===== src/rtl/start_requester_pkg.sv =====
// Shared types and helpers for the start_requester job initiator.
package start_requester_pkg;

  localparam logic [1:0] ST_IDLE   = 2'd0;
  localparam logic [1:0] ST_ISSUE  = 2'd1;
  localparam logic [1:0] ST_RUN    = 2'd2;
  localparam logic [1:0] ST_REPORT = 2'd3;

  typedef enum logic [1:0] {
    IDLE   = ST_IDLE,
    ISSUE  = ST_ISSUE,
    RUN    = ST_RUN,
    REPORT = ST_REPORT
  } state_t;

  // Width of an occupancy count that can represent 0..depth inclusive.
  function automatic int pend_w(input int depth);
    return $clog2(depth) + 1;
  endfunction

endpackage


===== src/rtl/start_requester_fifo.sv =====
// Small registered FIFO; pointers carry one extra wrap bit so full and
// empty are distinguishable without a separate occupancy register.
module sync_fifo #(
  parameter int WIDTH = 4,
  parameter int DEPTH = 4
) (
  input  logic                     CLK,
  input  logic                     nRST,
  input  logic                     enq,
  input  logic [WIDTH-1:0]         enq_data,
  input  logic                     deq,
  output logic                     full,
  output logic                     empty,
  output logic [$clog2(DEPTH):0]   count,
  output logic [WIDTH-1:0]         head
);
  localparam int AW = $clog2(DEPTH);

  logic [WIDTH-1:0] mem [DEPTH];
  logic [AW:0]      wr_ptr;
  logic [AW:0]      rd_ptr;

  // Pointer advance; writes while full and reads while empty are ignored.
  always_ff @(posedge CLK) begin
    if (!nRST) begin
      wr_ptr <= '0;
      rd_ptr <= '0;
    end else begin
      if (enq && !full)  wr_ptr <= wr_ptr + 1'b1;
      if (deq && !empty) rd_ptr <= rd_ptr + 1'b1;
    end
  end

  // Storage needs no reset: entries are only read after being written.
  always_ff @(posedge CLK) begin
    if (enq && !full) mem[wr_ptr[AW-1:0]] <= enq_data;
  end

  assign empty = (wr_ptr == rd_ptr);
  assign full  = (wr_ptr[AW] != rd_ptr[AW]) && (wr_ptr[AW-1:0] == rd_ptr[AW-1:0]);
  assign count = wr_ptr - rd_ptr;
  assign head  = mem[rd_ptr[AW-1:0]];

endmodule


===== src/rtl/start_requester.sv =====
// Queues tagged jobs, starts them one at a time on Counter, times each run
// until Counter's busy drops (or TIMEOUT is reached) and reports the result.
module start_requester
  import start_requester_pkg::*;
#(
  parameter int TAG_WIDTH = 4,
  parameter int DEPTH     = 4,
  parameter int CNT_WIDTH = 16,
  parameter int TIMEOUT   = 1000
) (
  input  logic                         CLK,
  input  logic                         nRST,
  input  logic                         request__ENA,
  input  logic [TAG_WIDTH-1:0]         request_tag,
  output logic                         request__RDY,
  output logic                         startSignal__ENA,
  input  logic                         startSignal__RDY,
  input  logic                         busy,
  input  logic                         busy__RDY,
  output logic                         done__ENA,
  input  logic                         done__RDY,
  output logic [TAG_WIDTH-1:0]         done_tag,
  output logic [CNT_WIDTH-1:0]         done_cycles,
  output logic                         done_timeout,
  output logic [pend_w(DEPTH)-1:0]     pending
);

  state_t               state;
  state_t               state_nxt;
  logic                 full;
  logic                 empty;
  logic [TAG_WIDTH-1:0] head;
  logic [TAG_WIDTH-1:0] tag_r;
  logic [CNT_WIDTH-1:0] cnt;
  logic                 wr_en;
  logic                 issue;
  logic                 busy_low;
  logic                 at_limit;

  // A slot freed by a same-cycle pop is not offered until the next cycle.
  assign request__RDY = !full;
  assign wr_en        = request__ENA && !full;
  assign issue        = (state == ISSUE) && startSignal__RDY;
  assign busy_low     = busy__RDY && !busy;
  assign at_limit     = (cnt == CNT_WIDTH'(TIMEOUT));

  sync_fifo #(
    .WIDTH (TAG_WIDTH),
    .DEPTH (DEPTH)
  ) u_fifo (
    .CLK      (CLK),
    .nRST     (nRST),
    .enq      (wr_en),
    .enq_data (request_tag),
    .deq      (issue),
    .full     (full),
    .empty    (empty),
    .count    (pending),
    .head     (head)
  );

  // State register.
  always_ff @(posedge CLK) begin
    if (!nRST) state <= IDLE;
    else       state <= state_nxt;
  end

  // Next-state: a write this cycle counts as "non-empty" so a fresh job
  // reaches ISSUE one cycle after it is enqueued.
  always_comb begin
    state_nxt = state;
    case (state)
      IDLE:    if (!empty || wr_en) state_nxt = ISSUE;
      ISSUE:   if (startSignal__RDY) state_nxt = RUN;
      RUN:     if (busy_low || at_limit) state_nxt = REPORT;
      REPORT:  if (done__RDY) state_nxt = (!empty || wr_en) ? ISSUE : IDLE;
      default: state_nxt = IDLE;
    endcase
  end

  // Method enables decoded from state.
  always_comb begin
    startSignal__ENA = issue;
    done__ENA        = (state == REPORT);
  end

  // Job tag, run-length counter and report registers. Busy-low wins over
  // the limit, and the limit is tested before incrementing so cnt cannot wrap.
  always_ff @(posedge CLK) begin
    if (!nRST) begin
      tag_r        <= '0;
      cnt          <= '0;
      done_cycles  <= '0;
      done_timeout <= 1'b0;
    end else if (issue) begin
      tag_r <= head;
      cnt   <= CNT_WIDTH'(1);
    end else if (state == RUN) begin
      if (busy_low) begin
        done_cycles  <= cnt;
        done_timeout <= 1'b0;
      end else if (at_limit) begin
        done_cycles  <= CNT_WIDTH'(TIMEOUT);
        done_timeout <= 1'b1;
      end else begin
        cnt <= cnt + 1'b1;
      end
    end
  end

  assign done_tag = tag_r;

  a_start_rdy: assert property (@(posedge CLK) disable iff (!nRST)
    startSignal__ENA |-> startSignal__RDY);
  a_pending:   assert property (@(posedge CLK) disable iff (!nRST)
    pending <= (pend_w(DEPTH))'(DEPTH));
  a_done_st:   assert property (@(posedge CLK) disable iff (!nRST)
    done__ENA |-> (state == REPORT));

endmodule

===== config.mk =====
export PLATFORM = asap7
export DESIGN_NAME = start_requester
export DESIGN_NICKNAME = d
export VERILOG_FILES = /design/src/rtl/start_requester_pkg.sv /design/src/rtl/start_requester_fifo.sv /design/src/rtl/start_requester.sv
export SDC_FILE = /design/constraint.sdc
export NUM_CORES = 1
export LEC_CHECK = 0
export BUFFER_PORTS_ARGS = -buffer_cell BUFx2_ASAP7_75t_R
export CORE_UTILIZATION = 64
export CORNER = TC
export CTS_BUF_LIST = BUFx4_ASAP7_75t_R
export DETAILED_ROUTE_END_ITERATION = 7
export GPL_TIMING_DRIVEN = 0
export HOLD_SLACK_MARGIN = 10.0
export PLACE_DENSITY = 0.87
export SLEW_MARGIN = 25
export SYNTH_ARGS = -nofsm -noshare
export SYNTH_HDL_FRONTEND = slang
export SYNTH_SLANG_ARGS = --single-unit

===== constraint.sdc =====
# times in ps, capacitances in fF
create_clock -name CLK -period 586 [get_ports CLK]
set_input_delay 87.9 -clock CLK [delete_from_list [all_inputs] [get_ports CLK]]
set_output_delay 87.9 -clock CLK [all_outputs]
set_load 1 [all_outputs]

==> run summary, run 1 <==
TritonCTS Buffers: 9
Post-route setup slack: 225 ps
Vias in the first global route: 2549
Via density: 6.64
Ant diodes: 0
WL M2: 289 um
Die ar.: 100 um^2
M4 WL: 69 um
Post CTS Setup Buffer Count: 0
Worst-Margin Slew: 138 ps
First-pass GRT wire length: 1110 um
Routed vias: 2724
GRT Util Overall: 8.80%
Simple-gate area share of the yosys netlist: 20.5%
Synth cell types: 36
Mapped Nets: 313
I/O pin count: 38
DR WL M3: 292 um
CP Max Fanout: 9
Worst skew pair latency: 60 ps
Status: finished, final reports clean
MaxCap Viol Count: 0
Min-delay worst type: in -> reg
Worst-path clk slew: 20 ps
Die Y: 10.0 um
IO buf count: 37
H-tree depth: 3
Final hold slack: 52.9 ps
P_int: 211 uW
Setup CP Type: reg -> out
Cell Pwr Density: 6260 mW/mm^2
Crit path DAT: 273 ps
Cell area after synthesis: 41.1 um^2
Max Root-Sink Buffers: 2
Achievable Freq: 2770 MHz
Die X: 10.0 um
Adder-Cell Fraction of Synth Area: 0.496%
Worst clock skew: 3.56 ps
Largest net degree at the start of global routing: 11
Post-CTS Hold Buffers: 0
Hold Vio Cnt, Final: 0
Leakage: 40.8 nW
Final period util: 61.6%
Maximum vdd drop: 1.91 mV
GPL Wtd Cong: 0.543
DRT Wirelength: 671 um
Relative slew margins: 56.7%
Post-CTS Resized: 0
Compound-cell area share of the yosys netlist: 22.1%
Grt total ovfl: 0
Final max-slew violation count: 0
Cell count after synthesis: 301
Sequential cell area fraction in the yosys report: 43.2%
Post-route setup TNS: 0 ps
Combinational share of power: 20.7%
1st-pass router iterations: 3
Crit start category: flip-flop
Minimum clock period: 361 ps
Initial core utilization: 65.8%
Switching Fraction: 27.7%
Clock share of power: 24.6%
Mean Syn Cell Area: 0.137 um^2
Area grow syn2layout: 13.6%
Crit end category: primary output
CTS sink count: 61
Routed WL per cell: 1.64 um
DRC: 0
NetSw: 81.0 uW
Sequential cell fraction of total power: 54.7%
CTS tree: done
Final core occ: 74.7%
Fin nets: 361
Synth Register Bits: 61
Clock Tree Root: BUFx4
Largest family of logic cells by synthesized area: compound AO/OA/AOI/OAI gates
Core area: 62.6 um^2
Antenna Nets Post-Route: 0
Final setup violation count: 0
Synth Warn #: 1
Hpwl dp: 489 um
RSZ-0062 raised after global routing: false
DP Worst Slack: 275 ps
# rows: 29
XOR/XNOR Fraction of Synth Area: 5.49%
Share of layout cells above drive strength 1: 35.5%
Initial drt markers: 45
Worst Path Required: 498 ps
Placed cell areas: 45.5 um^2
Design Area, Final: 46.7 um^2
## critical path, stage by stage (launching register included)
cell      delay (ps)
DFFHQNx1          52
BUFx4f            29
INVx1             26
NAND2x1           17
FAx1              26
XNOR2x2           42
BUFx2             19
## cell usage after synthesis (all sizes together)
cell type | instances | area share, %
AND2 | 10 | 2.3
AND3 | 12 | 2.6
AND4 | 2 | 0.50
AND5 | 2 | 0.57
AO21 | 8 | 1.7
AO211 | 1 | 0.57
AO22 | 1 | 0.32
AO31 | 1 | 0.57
AOI21 | 4 | 1.1
AOI211 | 1 | 0.43
AOI221 | 6 | 3.0
BUF | 16 | 3.2
DFFHQN | 61 | 43
FA | 1 | 0.50
INV | 46 | 5.0
NAND2 | 29 | 6.2
NOR2 | 10 | 2.1
NOR3 | 1 | 0.39
OA21 | 13 | 3.2
OA211 | 15 | 4.3
OA31 | 1 | 0.53
OAI21 | 10 | 2.8
OAI22 | 10 | 3.5
OR2 | 2 | 0.43
OR3 | 15 | 3.2
OR4 | 7 | 1.7
OR5 | 2 | 0.57
XNOR2 | 7 | 2.8
XOR2 | 7 | 2.7
## registers in the layout (all words and copies together), names as in the netlist
signal and flops:
cnt 16, done_cycles 16, done_tag 4, done_timeout 1, state 2, u_fifo.mem 16, u_fifo.rd_ptr 3, u_fifo.wr_ptr 3
## cell usage in the layout, fill, tap and decap left out, types with 2 or more instances in the layout
master / count
OR5x1: 2
AND4x1: 2
AO21x1: 8
INVx1: 44
BUFx4: 9
AOI21x1: 4
AND3x1: 12
INVx2: 6
XNOR2x2: 6
BUFx2: 48
BUFx3: 3
DFFHQNx1: 61
OAI21x1: 10
OR4x1: 7
AOI221x1: 6
NAND2x1: 29
XOR2x2: 7
NOR2x1: 10
AND2x2: 9
OA21x2: 13
OR2x2: 2
AND5x1: 2
OA211x2: 15
OR3x1: 15
OAI22x1: 10
## logic make-up after synthesis
group                      count (synthesis)
AOI/OAI and AO/OA                         71
xor gates and xnor gates                  14
adders and majority gates                  1
buffers and inverters                     62
DFF                                       61
and+or+nand+nor                           92
## worst paths after layout
check,cells past startpoint,endpoint,slack (ps),start
worst max-delay path,6,pending[2],225,u_fifo.rd_ptr[0]
worst min-delay path,2,u_fifo.mem[2][1],53,request_tag[1]
worst max register to register,6,u_fifo.wr_ptr[2],290,u_fifo.rd_ptr[1]
worst min register to register,1,done_cycles[10],53,done_cycles[10]
## through the flow
step | power (mW) | std cells
after floorplan | 0.216 | 301
after global placement | 0.224 | 396
after detailed placement | 0.225 | 396
after CTS | 0.293 | 410
after global routing | 0.301 | 410
final | 0.292 | 410
## area by class of cell
| cell class | count | area (um^2) |
|---|---|---|
| Multi-Input combinational cell | 178 | 20.0 |
| Sequential cell | 61 | 17.8 |
| Fill cell | 313 | 15.8 |
| Timing Repair Buffer | 37 | 2.70 |
| Inverter | 46 | 2.06 |
| Tap cell | 58 | 1.69 |
| Buffer | 16 | 1.33 |
| Clock buffer | 9 | 0.919 |
| Clock inverter | 5 | 0.292 |
## power by group through the flow
stage | Clock [mW] | Combinational (mW) | Sequential, mW
2_1_floorplan | 0 | 0.0516 | 0.164
3_3_place_gp | 0 | 0.0594 | 0.165
3_5_place_dp | 0 | 0.0602 | 0.165
4_1_cts | 0.0720 | 0.0605 | 0.160
5_1_grt | 0.0760 | 0.0636 | 0.161
6_report | 0.0719 | 0.0605 | 0.160
## metal layers
layer | vias to the layer above | GRT usage [%] | part of all wire, %
M1 | 1105 | - | -
M4 | 22 | 3.35 | 10
M7 | - | 0 | 0
M6 | 0 | 0 | 0
M5 | 0 | 3.36 | 2.8
M3 | 150 | 15.7 | 44
M2 | 1447 | 20.9 | 43
Note: power is estimated with default switching activity, not from simulation.
==> run 2, diff against run 1 <==
CORE_UTILIZATION = 60   (was 64)
PLACE_DENSITY = 0.82   (was 0.87)
clock period = 363 ps   (was 586 ps; I/O delays follow)
==> run summary, run 2 (synthesis gave the netlist of run 1 again) <==
Worst Hold End: u_fifo.mem[2][0] (was u_fifo.mem[2][1])
Setup CP Type: reg -> out (unchanged)
Min-delay worst type: in -> reg (unchanged)
Achievable Freq: 3030 MHz
Crit start category: flip-flop (unchanged)
CP Max Fanout: 9 (unchanged)
DRC: 0 (unchanged)
Most common cell after layout, fill and taps aside: DFFHQNx1 (unchanged)
Worst-Margin Slew: 136 ps (was 138 ps)
CTS sink count: 61 (unchanged)
Die X: 10.3 um (was 10.0 um)
Worst r2r src: cnt[1] (was u_fifo.rd_ptr[1])
Status: finished, final reports clean (unchanged)
Routed vias: 2659 (was 2724)
Routed WL per cell: 1.56 um (was 1.64 um)
Minimum clock period: 330 ps
# rows: 30 (was 29)
I/O pin count: 38 (unchanged)
Post-CTS Resized: 0 (unchanged)
Final std cells w/o fill: 414 (was 410)
MaxCap Viol Count: 0 (unchanged)
Ant diodes: 0 (unchanged)
WL M2: 300 um (was 289 um)
Leakage: 41.1 nW (was 40.8 nW)
Commonest non-fill, non-tap cells in the layout: 61 x DFFHQNx1, 48 x BUFx2, 44 x INVx1 (unchanged)
TritonCTS Buffers: 9 (unchanged)
DP Worst Slack: 68.2 ps (was 275 ps)
Worst skew pair latency: 61 ps (was 60 ps)
Critical path's slowest cell: DFFHQNx1 (unchanged)
Placed cell areas: 45.6 um^2 (was 45.5 um^2)
RSZ-0062 raised after global routing: false (unchanged)
Relative slew margins: 57.5% (was 56.7%)
Reg area: 17.8 um^2 (unchanged)
Crit path DAT: 276 ps (was 273 ps)
GPL Wtd Cong: 0.529 (was 0.543)
H-tree depth: 3 (unchanged)
Clock Tree Root: BUFx4 (unchanged)
Final setup violation count: 0 (unchanged)
Worst Path Required: 309 ps (was 498 ps)
Worst-path clk slew: 21 ps (was 20 ps)
M4 WL: 50 um (was 69 um)
Max incr delay on CP: 52 ps (about the same)
Grt total ovfl: 0 (unchanged)
Cell-by-cell trace of the critical path: BUFx4f, INVx1, NAND2x1, FAx1, XNOR2x2, BUFx2 (unchanged)
Post-route setup TNS: 0 ps (unchanged)
Via density: 6.42 (was 6.64)
CTS tree: done (unchanged)
Worst Reg-to-Reg Cells: 5 (was 6)
Cell Pwr Density: 10300 mW/mm^2 (was 6260 mW/mm^2)
Hold path depth: 2 (unchanged)
DRT Wirelength: 644 um (was 671 um)
Placed cells: 398 (was 396)
Initial drt markers: 45 (unchanged)
Initial core utilization: 61.9% (was 65.8%)
Final max-slew violation count: 0 (unchanged)
IO buf count: 37 (unchanged)
Hpwl dp: 479 um (was 489 um)
Die ar.: 106 um^2 (was 100 um^2)
Crit end category: primary output (unchanged)
First-pass GRT wire length: 1080 um (was 1110 um)
Antenna Nets Post-Route: 0 (unchanged)
Maximum vdd drop: 3.10 mV (was 1.91 mV)
Final hold slack: 18.4 ps (was 52.9 ps)
Hold Vio Cnt, Final: 0 (unchanged)
Final period util: 90.9%
Filler Cell Count: 331 (was 313)
Top Layer Used: M5 (unchanged)
Largest net degree at the start of global routing: 11 (unchanged)
Post-route setup slack: 32.9 ps (was 225 ps)
Core area: 66.5 um^2 (was 62.6 um^2)
Critical hold path startpoint: request_tag[0] (was request_tag[1])
1st-pass router iterations: 4 (was 3)
Worst R2R End: cnt[12] (was u_fifo.wr_ptr[2])
Fin nets: 361 (unchanged)
Post CTS Setup Buffer Count: 0 (unchanged)
Setup crit start: u_fifo.rd_ptr[0] (unchanged)
Vias in the first global route: 2468 (was 2549)
Register-to-register setup slack: 69 ps (was 290 ps)
Multi-input logic area: 20.0 um^2 (unchanged)
DR WL M3: 273 um (was 292 um)
Die Y: 10.3 um (was 10.0 um)
GRT Util Overall: 7.82% (was 8.80%)
Design Area, Final: 47.0 um^2 (was 46.7 um^2)
Max Root-Sink Buffers: 2 (unchanged)
Worst clock skew: 3.88 ps (was 3.56 ps)
Share of layout cells above drive strength 1: 35.9% (was 35.5%)
Post-CTS Hold Buffers: 0 (unchanged)
Area grow syn2layout: 14.4% (was 13.6%)
-- run 2: cell count changes in the layout (fill, tap and decap cells not counted), sizes merged --
cell	before	now
BUF	62	64
-- run 2: final cells by class --
| cell class | count | area share, % |
|---|---|---|
| Tap cell | 60 | 3.72 |
| Clock inverter | 5 | 0.713 |
| Inverter | 46 | 4.37 |
| Buffer | 16 | 2.82 |
| Timing Repair Buffer | 37 | 5.73 |
| Multi-Input combinational cell | 178 | 42.5 |
| Clock buffer | 11 | 2.39 |
| Sequential cell | 61 | 37.8 |
-- run 2: per-stage QoR --
step | power (mW) | utilization (%)
2_1_floorplan | 0.348 | -
5_1_grt | 0.499 | 70.8
4_1_cts | 0.485 | 70.8
3_5_place_dp | 0.363 | 68.6
3_3_place_gp | 0.362 | 68.6
6_report | 0.483 | 70.8
-- run 2: worst max-delay path: cells and delay by family (launching register included) --
family,cells,cell delay (ps)
and+or+nand+nor,1,17
buffers and inverters,3,75
adders and majority gates,1,28
xor gates and xnor gates,1,43
DFF,1,52
-- run 2: worst max path at each step --
| stage | cells after the start | end | slack [ps] |
|---|---|---|---|
| detailed placement | 6 | u_fifo.wr_ptr[2] | 68 |
| floorplan | 6 | cnt[12] | 87 |
| global route | 6 | pending[2] | 22 |
| global placement | 6 | u_fifo.wr_ptr[2] | 72 |
| finish | 6 | pending[2] | 33 |
| CTS | 6 | pending[2] | 32 |
-- run 2: report_power, final --
part           internal [mW]  switching [mW]  leakage [nW]
combinational         0.0531          0.0436          25.9
clock                 0.0584          0.0700          1.65
sequential             0.240          0.0175          13.6
-- run 2: metal layers --
metal	vias up	GRT usage (%)
M1	1108	-
M2	1400	19.4
M3	128	13.3
M4	23	3.03
M5	0	2.92
M6	0	0
M7	-	0
==> run 3, diff against run 2 <==
ABC_AREA = 0   (was default)
MAX_ROUTING_LAYER = M5   (was default)
==> run summary, run 3 (synthesis gave the netlist of run 1 again) <==
CTS tree: done (unchanged)
Hold Vio Cnt, Final: 0 (unchanged)
Power after layout: 483 uW (about the same)
MaxCap Viol Count: 0 (unchanged)
Routed vias: 2614 (was 2659)
1st-pass router iterations: 4 (unchanged)
Filler Cell Count: 331 (unchanged)
Final std cells w/o fill: 414 (unchanged)
Die ar.: 106 um^2 (unchanged)
Final setup violation count: 0 (unchanged)
Routed WL per cell: 1.55 um (was 1.56 um)
Most common cell after layout, fill and taps aside: DFFHQNx1 (unchanged)
DR WL M3: 272 um (was 273 um)
Worst skew pair latency: 60 ps (was 61 ps)
Post-CTS Resized: 0 (unchanged)
Crit end category: primary output (unchanged)
DP Worst Slack: 68.2 ps (about the same)
Crit start category: flip-flop (unchanged)
Worst Reg-to-Reg Cells: 5 (unchanged)
Reg area: 17.8 um^2 (unchanged)
Die Y: 10.3 um (unchanged)
Critical path's slowest cell: DFFHQNx1 (unchanged)
Placed cells: 398 (unchanged)
Via density: 6.31 (was 6.42)
Commonest non-fill, non-tap cells in the layout: 61 x DFFHQNx1, 48 x BUFx2, 44 x INVx1 (unchanged)
Minimum clock period: 330 ps (about the same)
Worst-Margin Slew: 134 ps (was 136 ps)
Crit path DAT: 275 ps (was 276 ps)
Grt total ovfl: 0 (unchanged)
Worst Path Required: 309 ps (about the same)
Worst R2R End: cnt[12] (unchanged)
Antenna Nets Post-Route: 0 (unchanged)
Worst r2r src: cnt[1] (unchanged)
Core area: 66.5 um^2 (unchanged)
Ant diodes: 0 (unchanged)
GRT Util Overall: 10.2% (was 7.82%)
Multi-input logic area: 20.0 um^2 (unchanged)
Initial drt markers: 67 (was 45)
GPL Wtd Cong: 0.577 (was 0.529)
Min-delay worst type: in -> reg (unchanged)
Post-route setup slack: 33.2 ps (was 32.9 ps)
Cell Pwr Density: 10300 mW/mm^2 (about the same)
Vias in the first global route: 2465 (was 2468)
Maximum vdd drop: 3.10 mV (about the same)
Initial core utilization: 61.9% (unchanged)
Achievable Freq: 3030 MHz (about the same)
Post CTS Setup Buffer Count: 0 (unchanged)
Critical hold path startpoint: request_tag[0] (unchanged)
I/O pin count: 38 (unchanged)
Post-CTS Hold Buffers: 0 (unchanged)
CTS sink count: 61 (unchanged)
M4 WL: 38 um (was 50 um)
TritonCTS Buffers: 9 (unchanged)
WL M2: 311 um (was 300 um)
Max incr delay on CP: 52 ps (about the same)
Final max-slew violation count: 0 (unchanged)
IO buf count: 37 (unchanged)
Hold path depth: 2 (unchanged)
Post-route setup TNS: 0 ps (unchanged)
Die X: 10.3 um (unchanged)
CP Max Fanout: 9 (unchanged)
Leakage: 41.1 nW (unchanged)
Register-to-register setup slack: 71 ps (was 69 ps)
Final period util: 90.9% (about the same)
Area grow syn2layout: 14.4% (unchanged)
H-tree depth: 3 (unchanged)
RSZ-0062 raised after global routing: false (unchanged)
DRT Wirelength: 642 um (was 644 um)
Max Root-Sink Buffers: 2 (unchanged)
Share of layout cells above drive strength 1: 35.9% (unchanged)
# rows: 30 (unchanged)
Hpwl dp: 479 um (unchanged)
Cell-by-cell trace of the critical path: BUFx4f, INVx1, NAND2x1, FAx1, XNOR2x2, BUFx2 (unchanged)
Final hold slack: 18.9 ps (was 18.4 ps)
First-pass GRT wire length: 1080 um (about the same)
Clock Tree Root: BUFx4 (unchanged)
Worst clock skew: 3.82 ps (was 3.88 ps)
Status: finished, final reports clean (unchanged)
Fin nets: 361 (unchanged)
Setup CP Type: reg -> out (unchanged)
Worst-path clk slew: 21 ps (about the same)
Largest net degree at the start of global routing: 11 (unchanged)
DRC: 0 (unchanged)
Relative slew margins: 58.1% (was 57.5%)
Worst Hold End: u_fifo.mem[2][0] (unchanged)
[run 3: final cells by class]
class | instances | share of cell area (%)
buffer | 16 | 2.82
clock buffer | 11 | 2.39
clock inverter | 5 | 0.713
inverter | 46 | 4.37
multi-input combinational | 178 | 42.5
sequential | 61 | 37.8
tap | 60 | 3.72
timing repair buffer | 37 | 5.73
[run 3: routing by layer]
layer	up-vias	track usage (%)	share of wire, %
M6	0	-	0
M4	22	2.43	5.9
M2	1375	20.0	48
M5	0	2.80	3.0
M3	109	13.3	42
M7	-	-	0
M1	1108	-	-
[run 3: how the worst max path moves through the flow]
stage | from | end | slack [ps] | depth (start not counted)
final | u_fifo.rd_ptr[0] | pending[2] | 33 | 6
after CTS | u_fifo.rd_ptr[0] | pending[2] | 32 | 6
after detailed placement | u_fifo.rd_ptr[1] | u_fifo.wr_ptr[2] | 68 | 6
after global routing | u_fifo.rd_ptr[0] | pending[2] | 22 | 6
after global placement | u_fifo.rd_ptr[1] | u_fifo.wr_ptr[2] | 72 | 6
after floorplan | cnt[0] | cnt[12] | 87 | 6
[run 3: critical path, delay by kind of cell (launching register included)]
family / cells / cell delay, ps
XOR/XNOR: 1 / 43
adder cells (fa/ha/maj): 1 / 28
buffers and inverters: 3 / 74
flip-flops: 1 / 52
AND/OR/NAND/NOR: 1 / 17
[run 3: power breakdown]
group          internal [mW]  total, mW  switching [mW]
combinational         0.0531     0.0968          0.0436
clock                 0.0584      0.128          0.0699
sequential             0.240      0.258          0.0176
total                  0.352      0.483           0.131
[run 3: metrics by stage]
stage	util, %	cell area (um^2)
final	70.8	47.0
after global routing	70.8	47.0
after CTS	70.8	47.0
after detailed placement	68.6	45.6
after global placement	68.6	45.6
after floorplan	-	41.1
